File: src/rtl/seg_display_monitor.sv
// ============================================================================
// Module      : seg_display_monitor
// Description : Decodes a two-digit active-low 7-segment bus back to binary
//               after a stability filter; flags blank and illegal patterns.
//               Optional SEG_MON_SEQ_CHECK_EN adds a countdown sequence check.
// Revision    : 1.0 - initial release
// ============================================================================
`default_nettype none

module seg_display_monitor #(
    parameter int STABLE_CYCLES = 4,
    parameter int ERR_CNT_W     = 8
) (
    input  logic                 clk,
    input  logic                 rst,
    input  logic [13:0]          seg_in,
    input  logic                 sample_en,
    input  logic                 clear_err,
    output logic [6:0]           value,
    output logic                 value_valid,
    output logic                 blank,
    output logic                 error,
    output logic                 update,
`ifdef SEG_MON_SEQ_CHECK_EN
    output logic                 seq_err,
`endif
    output logic [ERR_CNT_W-1:0] err_count
);

    localparam int CNT_W = $clog2(STABLE_CYCLES + 1);
    localparam logic [CNT_W-1:0] c_STABLE = CNT_W'(STABLE_CYCLES);
    localparam logic [13:0]      c_BLANK  = 14'h3FFF;

    typedef enum logic [1:0] {
        S_IDLE   = 2'd0,
        S_SETTLE = 2'd1,
        S_LOCKED = 2'd2,
        S_FAULT  = 2'd3
    } state_t;

    state_t                 r_state, w_state_nxt;
    logic [13:0]            r_cand;
    logic [CNT_W-1:0]       r_cnt, w_cnt_nxt;
    logic [13:0]            r_last_pat;
    logic                   r_committed;
    logic [6:0]             r_value;
    logic                   r_valid, r_blank, r_error, r_update;
    logic [ERR_CNT_W-1:0]   r_err_cnt;

    logic                   w_diff, w_commit, w_blank, w_legal, w_illegal;
    logic [4:0]             w_tens, w_ones;
    logic [6:0]             w_value;

    // Returns {digit_ok, digit}
    function automatic logic [4:0] f_decode(input logic [6:0] p);
        case (p)
            7'b0000001: f_decode = {1'b1, 4'd0};
            7'b1001111: f_decode = {1'b1, 4'd1};
            7'b0010010: f_decode = {1'b1, 4'd2};
            7'b0000110: f_decode = {1'b1, 4'd3};
            7'b1001100: f_decode = {1'b1, 4'd4};
            7'b0100100: f_decode = {1'b1, 4'd5};
            7'b0100000: f_decode = {1'b1, 4'd6};
            7'b0001111: f_decode = {1'b1, 4'd7};
            7'b0000000: f_decode = {1'b1, 4'd8};
            7'b0000100: f_decode = {1'b1, 4'd9};
            default:    f_decode = 5'd0;
        endcase
    endfunction

    assign w_tens    = f_decode(seg_in[13:7]);
    assign w_ones    = f_decode(seg_in[6:0]);
    assign w_blank   = (seg_in == c_BLANK);
    assign w_legal   = w_tens[4] && w_ones[4] && (w_tens[3:0] <= 4'd6);
    assign w_illegal = !w_blank && !w_legal;
    assign w_value   = 7'(w_tens[3:0]) * 7'd10 + 7'(w_ones[3:0]);

    assign w_diff    = (seg_in != r_cand);
    assign w_cnt_nxt = w_diff ? CNT_W'(1) :
                       (r_cnt < c_STABLE) ? r_cnt + 1'b1 : r_cnt;
    // Commit only on the edge the counter arrives at the threshold, never while parked there
    assign w_commit  = sample_en && (w_cnt_nxt == c_STABLE) &&
                       (w_diff || (r_cnt != c_STABLE));

    always_comb begin
        w_state_nxt = r_state;
        if (sample_en) begin
            if (w_commit)
                w_state_nxt = w_illegal ? S_FAULT : S_LOCKED;
            else if (w_diff)
                w_state_nxt = S_SETTLE;
        end
    end

    always_ff @(posedge clk or posedge rst) begin
        if (rst) begin
            r_state     <= S_IDLE;
            r_cand      <= c_BLANK;
            r_cnt       <= '0;
            r_last_pat  <= c_BLANK;
            r_committed <= 1'b0;
            r_value     <= '0;
            r_valid     <= 1'b0;
            r_blank     <= 1'b0;
            r_error     <= 1'b0;
            r_update    <= 1'b0;
        end else begin
            r_update <= 1'b0;
            if (sample_en) begin
                r_state <= w_state_nxt;
                r_cand  <= seg_in;
                r_cnt   <= w_cnt_nxt;
                if (w_commit) begin
                    r_update    <= !r_committed || (seg_in != r_last_pat);
                    r_last_pat  <= seg_in;
                    r_committed <= 1'b1;
                    r_valid     <= w_legal;
                    r_blank     <= w_blank;
                    r_error     <= w_illegal;
                    if (w_legal)
                        r_value <= w_value;
                end
            end
        end
    end

    always_ff @(posedge clk or posedge rst) begin
        if (rst)
            r_err_cnt <= '0;
        else if (clear_err)
            r_err_cnt <= '0;
        else if (w_commit && w_illegal && (r_err_cnt != '1))
            r_err_cnt <= r_err_cnt + 1'b1;
    end

`ifdef SEG_MON_SEQ_CHECK_EN
    logic       r_seq_err;
    logic       r_prev_legal;
    logic [6:0] r_prev_val;

    // A blank commit arms a reload; illegal commits leave the history untouched
    always_ff @(posedge clk or posedge rst) begin
        if (rst) begin
            r_seq_err    <= 1'b0;
            r_prev_legal <= 1'b0;
            r_prev_val   <= '0;
        end else begin
            r_seq_err <= 1'b0;
            if (w_commit) begin
                if (w_legal) begin
                    r_seq_err    <= r_prev_legal && (r_prev_val != 7'd0) &&
                                    (w_value != r_prev_val - 7'd1);
                    r_prev_legal <= 1'b1;
                    r_prev_val   <= w_value;
                end else if (w_blank) begin
                    r_prev_legal <= 1'b0;
                end
            end
        end
    end

    assign seq_err = r_seq_err;
`endif

    assign value       = r_value;
    assign value_valid = r_valid;
    assign blank       = r_blank;
    assign error       = r_error;
    assign update      = r_update;
    assign err_count   = r_err_cnt;

endmodule

`default_nettype wire

File: config.mk
export PLATFORM = asap7
export DESIGN_NAME = seg_display_monitor
export DESIGN_NICKNAME = d
export VERILOG_FILES = /design/src/rtl/seg_display_monitor.sv
export SDC_FILE = /design/constraint.sdc
export NUM_CORES = 1
export LEC_CHECK = 0
export ABC_AREA = 1
export BUFFER_PORTS_ARGS = -buffer_cell BUFx2_ASAP7_75t_R
export CORE_UTILIZATION = 35
export CORNER = TC
export CTS_BUF_LIST = BUFx4_ASAP7_75t_R BUFx8_ASAP7_75t_R
export DETAILED_ROUTE_END_ITERATION = 10
export SLEW_MARGIN = 10
export SYNTH_ARGS = -nofsm -noshare
export SYNTH_HDL_FRONTEND = slang
export SYNTH_SLANG_ARGS = --single-unit
File: constraint.sdc
# times in ps, capacitances in fF
create_clock -name clk -period 750 [get_ports clk]
set_clock_uncertainty 15 [all_clocks]
set_input_delay 112.5 -clock clk [delete_from_list [all_inputs] [get_ports clk]]
set_output_delay 112.5 -clock clk [all_outputs]
set_load 5 [all_outputs]
==> impl_metrics.json, run 1 <==
{
  "status": "finished clean",
  "vias_per_cell": 5.97,
  "cp_cell_sequence": "BUFx2, INVx1, AO21x1, AO21x1, NOR2x2, NAND2x1, OAI21x1, NAND2x1, NAND2x1",
  "ys_warn_count": 1,
  "cts_tree": "built",
  "fp.dieH_um": 15.2,
  "hold_path_class": "reg -> reg",
  "cp-end-kind": "flop",
  "cts_hold_repair.buffers": 0,
  "seqCellArea_um2": 19.3,
  "leakagePower_nw": 47.3,
  "cts_root_buf": "BUFx4",
  "diodes": 0,
  "postCtsSetupBuffers": 0,
  "drive_gt1_share_pct": 23.0,
  "cp_slowest_stage_delay_ps": 71,
  "drt-pass1-iter-count": 3,
  "syn_to_final_growth_pct": 9.25,
  "netlist_instances": 474,
  "grt.total_usage_pct": 5.97,
  "final-setup-viol-count": 0,
  "hpwl_um": 822,
  "worst_slack_ps": 303,
  "tightest_slew_ps": 190,
  "drv_slew": 0,
  "io_buffers": 36,
  "relSlewSlack_pct": 40.7,
  "vias": 3837,
  "cp_slowest_cell": "NOR2x2",
  "crit_type": "in -> reg",
  "rows": 48,
  "cts_buffer_depth": 2,
  "crit_fanout": 32,
  "nFillCells": 879,
  "fin_tns_setup_ps": 0,
  "fp.dieW_um": 15.2,
  "grt_max_degree": 52,
  "start_util_pct": 35.9,
  "period_share_pct": 59.6,
  "place_ws_ps": 235,
  "first_global_vias": 3602,
  "coreArea_um2": 170,
  "cts.clk_slew.worst_paths_ps": 27,
  "hold_viol": 0,
  "drc": 0,
  "synth_ff_type": "DFFASRHQNx1",
  "startpoint_type": "input pin",
  "netlist-cell-type-count": 39,
  "gp_congestion": 0.560,
  "clock-sinks": 51,
  "cellPowerDensity_mw_per_mm2": 2300,
  "cts_resized": 0,
  "peakVddDrop_uv": 783,
  "cp_top_family": "simple AND/OR/NAND/NOR gates",
  "die_area_um2": 231,
  "multi_input_area_um2": 35.5,
  "worstPathArrival_ps": 474,
  "rsz0062_at_grt": "false",
  "htree_levels": 2,
  "grt.overflow.total": 0,
  "min_period_ps": 447,
  "final_nets": 565,
  "ys_ff_latch": 51,
  "async_reset_ff_share_pct": 100,
  "wirelength_um": 1070,
  "timing.max_cap.violations": 0,
  "drtIter0Drc": 111,
  "ioPinCount": 37,
  "synth_area_per_cell_um2": 0.129,
  "detail_route.wl_per_cell_um": 1.66,
  "critPathMostFrequentCell": "NAND2x1",
  "max_freq_ghz": 2.24,
  "clk_latency_ps": 62,
  "cts_buffers": 5,
  "ys_seq_area_share_pct": 31.7,
  "grt_pass1_wl_um": 1760,
  "synth.cell_area_um2": 61.0,
  "cp_num_buf_inv": 2,
  "worstPathRequired_ps": 777,
  "ant_nets": 0
}
-- path summary, 6_finish.rpt --
check	from	end	slack [ps]	cells past startpoint
worst min register to register	r_committed$_DFFE_PP0P_	r_committed$_DFFE_PP0P_	42	1
worst max register to register	r_cand[9]$_DFFE_PP1P_	err_count[0]$_DFFE_PP0P_	354	10
max in group asynchronous	rst	r_last_pat[2]$_DFFE_PP1P_	542	3
min in group asynchronous	rst	err_count[5]$_DFFE_PP0P_	88	3
worst min-delay path	r_committed$_DFFE_PP0P_	r_committed$_DFFE_PP0P_	42	1
worst max-delay path	sample_en	err_count[0]$_DFFE_PP0P_	303	9
-- stage by stage --
| stage | utilization [%] | power [mW] | instance area [um^2] | cells | hold WS (ps) |
|---|---|---|---|---|---|
| 3_5_place_dp | 38.7 | 0.113 | 65.9 | 635 | 40.9 |
| 6_report | 39.2 | 0.153 | 66.6 | 643 | 41.8 |
| 2_1_floorplan | - | 0.110 | 63.2 | 524 | 38.8 |
| 5_1_grt | 39.2 | 0.160 | 66.6 | 643 | 42.3 |
| 4_1_cts | 39.2 | 0.155 | 66.6 | 643 | 41.2 |
| 3_3_place_gp | 38.7 | 0.113 | 65.9 | 635 | 40.9 |
-- cells in the mapped netlist (11+ instances only) --
master	instances	area share [%]
AO21x1	35	5.0
AOI21x1	13	2.5
AOI22x1	12	2.9
BUFx6f	11	2.6
DFFASRHQNx1	51	32
INVx1	64	4.6
NAND2x1	68	9.8
NAND2x2	11	2.6
NOR2x1	80	11
NOR2x2	13	3.1
OAI21x1	13	2.5
XNOR2x2	12	3.2
-- final cells by class --
type                       count  area share, %
sequential                    51           29.0
tap                           96           4.20
multi-input combinational    328           53.2
clock buffer                   6          0.919
clock inverter                 2          0.219
timing repair buffer          37           4.07
tie                           51           3.35
inverter                      72           4.99
-- registers in the layout (all words and copies together), names as in the netlist --
signal	count
error	1
blank	1
update	1
value	7
r_last_pat	14
err_count	8
value_valid	1
r_committed	1
r_cnt	3
r_cand	14
-- placed cells by master (no fill, tap or decap), drive strengths merged, types with 6 or more instances in the layout --
cell	Yosys	routed
AOI22	12	12
OA22	6	6
NOR2	93	93
DFFASRHQN	51	51
AOI21	13	13
NOR3	8	8
BUF	22	43
AND3	8	8
AND2	10	10
NAND2	79	79
OA21	6	6
INV	72	74
XNOR2	12	12
XOR2	8	8
NAND3	7	7
OAI21	13	13
TIEHI	1	51
AO21	35	35
-- routing by layer --
| layer | up-vias | routed length [um] | track usage (%) |
|---|---|---|---|
| M5 | 0 | 23 | 1.41 |
| M1 | 1570 | - | - |
| M2 | 2143 | 461 | 13.6 |
| M6 | 0 | 0 | 0 |
| M7 | - | 0 | 0 |
| M4 | 22 | 62 | 1.96 |
| M3 | 102 | 522 | 12.0 |
-- power by group --
group          internal, mW  total, mW  switching (mW)
clock                0.0155     0.0422          0.0267
combinational        0.0164     0.0438          0.0275
sequential           0.0638     0.0671         0.00332
-- cell families after synthesis --
group                      Yosys count  synth area share (%)
and+or+nand+nor                    216                  35.9
xor gates and xnor gates            20                  5.26
adders and majority gates            1                 0.335
AOI/OAI and AO/OA                   91                  16.7
buffers and inverters               94                  10.1
DFF                                 51                  31.7
other                                1                0.0717
Note: power is estimated with default switching activity, not from simulation.
==> run 2: changes to the inputs <==
clock period = 440 ps   (was 750 ps; I/O delays follow)
==> impl_metrics.json, run 2 (synthesis gave the netlist of run 1 again) <==
{
  "drive_gt1_share_pct": 23.7,
  "diodes": 0,
  "cp_num_buf_inv": 1,
  "cts.clk_slew.worst_paths_ps": 29,
  "rsz0062_at_grt": "false",
  "cp_slowest_stage_delay_ps": 72,
  "cts_buffer_depth": 2,
  "max_freq_ghz": 2.82,
  "peakVddDrop_uv": 1310,
  "cp_top_family": "simple AND/OR/NAND/NOR gates",
  "cts_resized": 0,
  "postCtsSetupBuffers": 0,
  "hold_path_class": "in -> reg",
  "vias": 3920,
  "grt.total_usage_pct": 6.24,
  "detail_route.wl_per_cell_um": 1.70,
  "cts_tree": "built",
  "r2r_slack_ps": 85,
  "io_buffers": 36,
  "period_share_pct": 80.6,
  "rows": 48,
  "final-setup-viol-count": 0,
  "drtIter0Drc": 137,
  "htree_levels": 2,
  "fin_tns_setup_ps": 0,
  "critPathMostFrequentCell": "NAND2x1",
  "final_nets": 570,
  "cp_cell_sequence": "NOR2x1, NAND2x1, NOR2x1, NAND2x2, NOR2x1, NAND2x1, NOR2x1, INVx1, NAND2x1, OAI21x1, NAND2x1, NAND2x1",
  "cp.depth": 12,
  "final_common_cell": "NOR2x1",
  "worstPathRequired_ps": 471,
  "drv_slew": 0,
  "cts_buffers": 5,
  "grt_pass1_wl_um": 1850,
  "status": "finished clean",
  "worst_r2r_endpoint": "err_count[3]$_DFFE_PP0P_",
  "worstSetupStartpoint": "err_count[0]$_DFFE_PP0P_",
  "timing.max_cap.violations": 0,
  "worstPathArrival_ps": 385,
  "drc": 0,
  "hold_viol": 0,
  "cts_root_buf": "BUFx4",
  "r2r_start": "err_count[0]$_DFFE_PP0P_",
  "cellPowerDensity_mw_per_mm2": 3960,
  "fp.dieH_um": 15.2,
  "wirelength_um": 1100,
  "min_period_ps": 355,
  "drt-pass1-iter-count": 3,
  "holdPathStages": 2,
  "crit_end": "err_count[3]$_DFFE_PP0P_",
  "grt_max_degree": 32,
  "vias_per_cell": 6.05,
  "start_util_pct": 35.9,
  "clk_latency_ps": 60,
  "r2r.worst_path.cells": 12,
  "relSlewSlack_pct": 37.8,
  "crit_type": "reg -> reg",
  "final_cell_mix": "NOR2x1, NAND2x1, INVx1",
  "cp_slowest_cell": "DFFASRHQNx1",
  "worst_slack_ps": 85.4,
  "first_global_vias": 3830,
  "clock-sinks": 51,
  "hpwl_um": 879,
  "syn_to_final_growth_pct": 10.2,
  "crit_fanout": 7,
  "fp.dieW_um": 15.2,
  "leakagePower_nw": 48.2,
  "startpoint_type": "flop",
  "die_area_um2": 231,
  "ant_nets": 0,
  "cts_hold_repair.buffers": 0,
  "gp_congestion": 0.526,
  "place_ws_ps": 41.8,
  "ioPinCount": 37,
  "grt.overflow.total": 0,
  "cp-end-kind": "flop",
  "coreArea_um2": 170,
  "tightest_slew_ps": 199
}
==> run 2: cell count changes in the layout (fill, tap and decap cells not counted) <==
cell / change
BUFx3: +4
BUFx4: -1
BUFx6f: +1
BUFx8: +1
INVx3: +1
INVx4: -1
==> run 2: cell type report <==
class                           count  area (um^2)
Multi-Input combinational cell    328         35.5
Sequential cell                    51         19.3
Inverter                           72         3.32
Clock inverter                      2        0.131
Timing Repair Buffer               42         3.21
Fill cell                         868          103
Tap cell                           96         2.80
Clock buffer                        6        0.685
Tie cell                           51         2.23
==> run 2: where the power goes <==
part	switching, mW	leakage (nW)	internal [mW]
registers	0.00564	9.15	0.109
clock network	0.0455	0.964	0.0299
logic	0.0476	38.0	0.0285
total	0.0988	48.2	0.167
==> run 2: worst register-to-register path: stages, from the launching register on <==
cell	delay, ps
DFFASRHQNx1	72
NOR2x1	20
NAND2x1	22
NOR2x1	25
NAND2x2	23
NOR2x1	18
NAND2x1	23
NOR2x1	20
INVx1	15
NAND2x1	11
OAI21x1	43
NAND2x1	20
NAND2x1	14
==> run 2: worst min path at each step <==
stage	startpoint	end	slack [ps]
2_1_floorplan	r_committed$_DFFE_PP0P_	r_committed$_DFFE_PP0P_	39
3_3_place_gp	r_committed$_DFFE_PP0P_	r_committed$_DFFE_PP0P_	41
3_5_place_dp	r_committed$_DFFE_PP0P_	r_committed$_DFFE_PP0P_	41
4_1_cts	clear_err	err_count[7]$_DFFE_PP0P_	3
5_1_grt	clear_err	err_count[7]$_DFFE_PP0P_	3
6_report	clear_err	err_count[7]$_DFFE_PP0P_	4
==> run 2: metal layers <==
metal  vias to the layer above  GRT usage (%)  wire length [um]  share of wire (%)
M7                           -              0                 0                  0
M6                           0              0                 0                  0
M5                           0           1.43                23                2.1
M4                          23           1.51                59                5.4
M3                         125           12.8               556                 50
M2                        2191           14.5               463                 42
M1                        1581              -                 -                  -
==> run 2: through the flow <==
step | hold slack (ps) | util (%) | instances | instance area [um^2] | power (mW)
6_report | 4.49 | 39.5 | 648 | 67.2 | 0.266
5_1_grt | 3.39 | 39.5 | 648 | 67.2 | 0.277
4_1_cts | 3.07 | 39.5 | 648 | 67.2 | 0.269
3_5_place_dp | 40.8 | 39.0 | 640 | 66.4 | 0.194
3_3_place_gp | 40.6 | 39.0 | 640 | 66.4 | 0.194
2_1_floorplan | 38.8 | - | 524 | 63.2 | 0.188
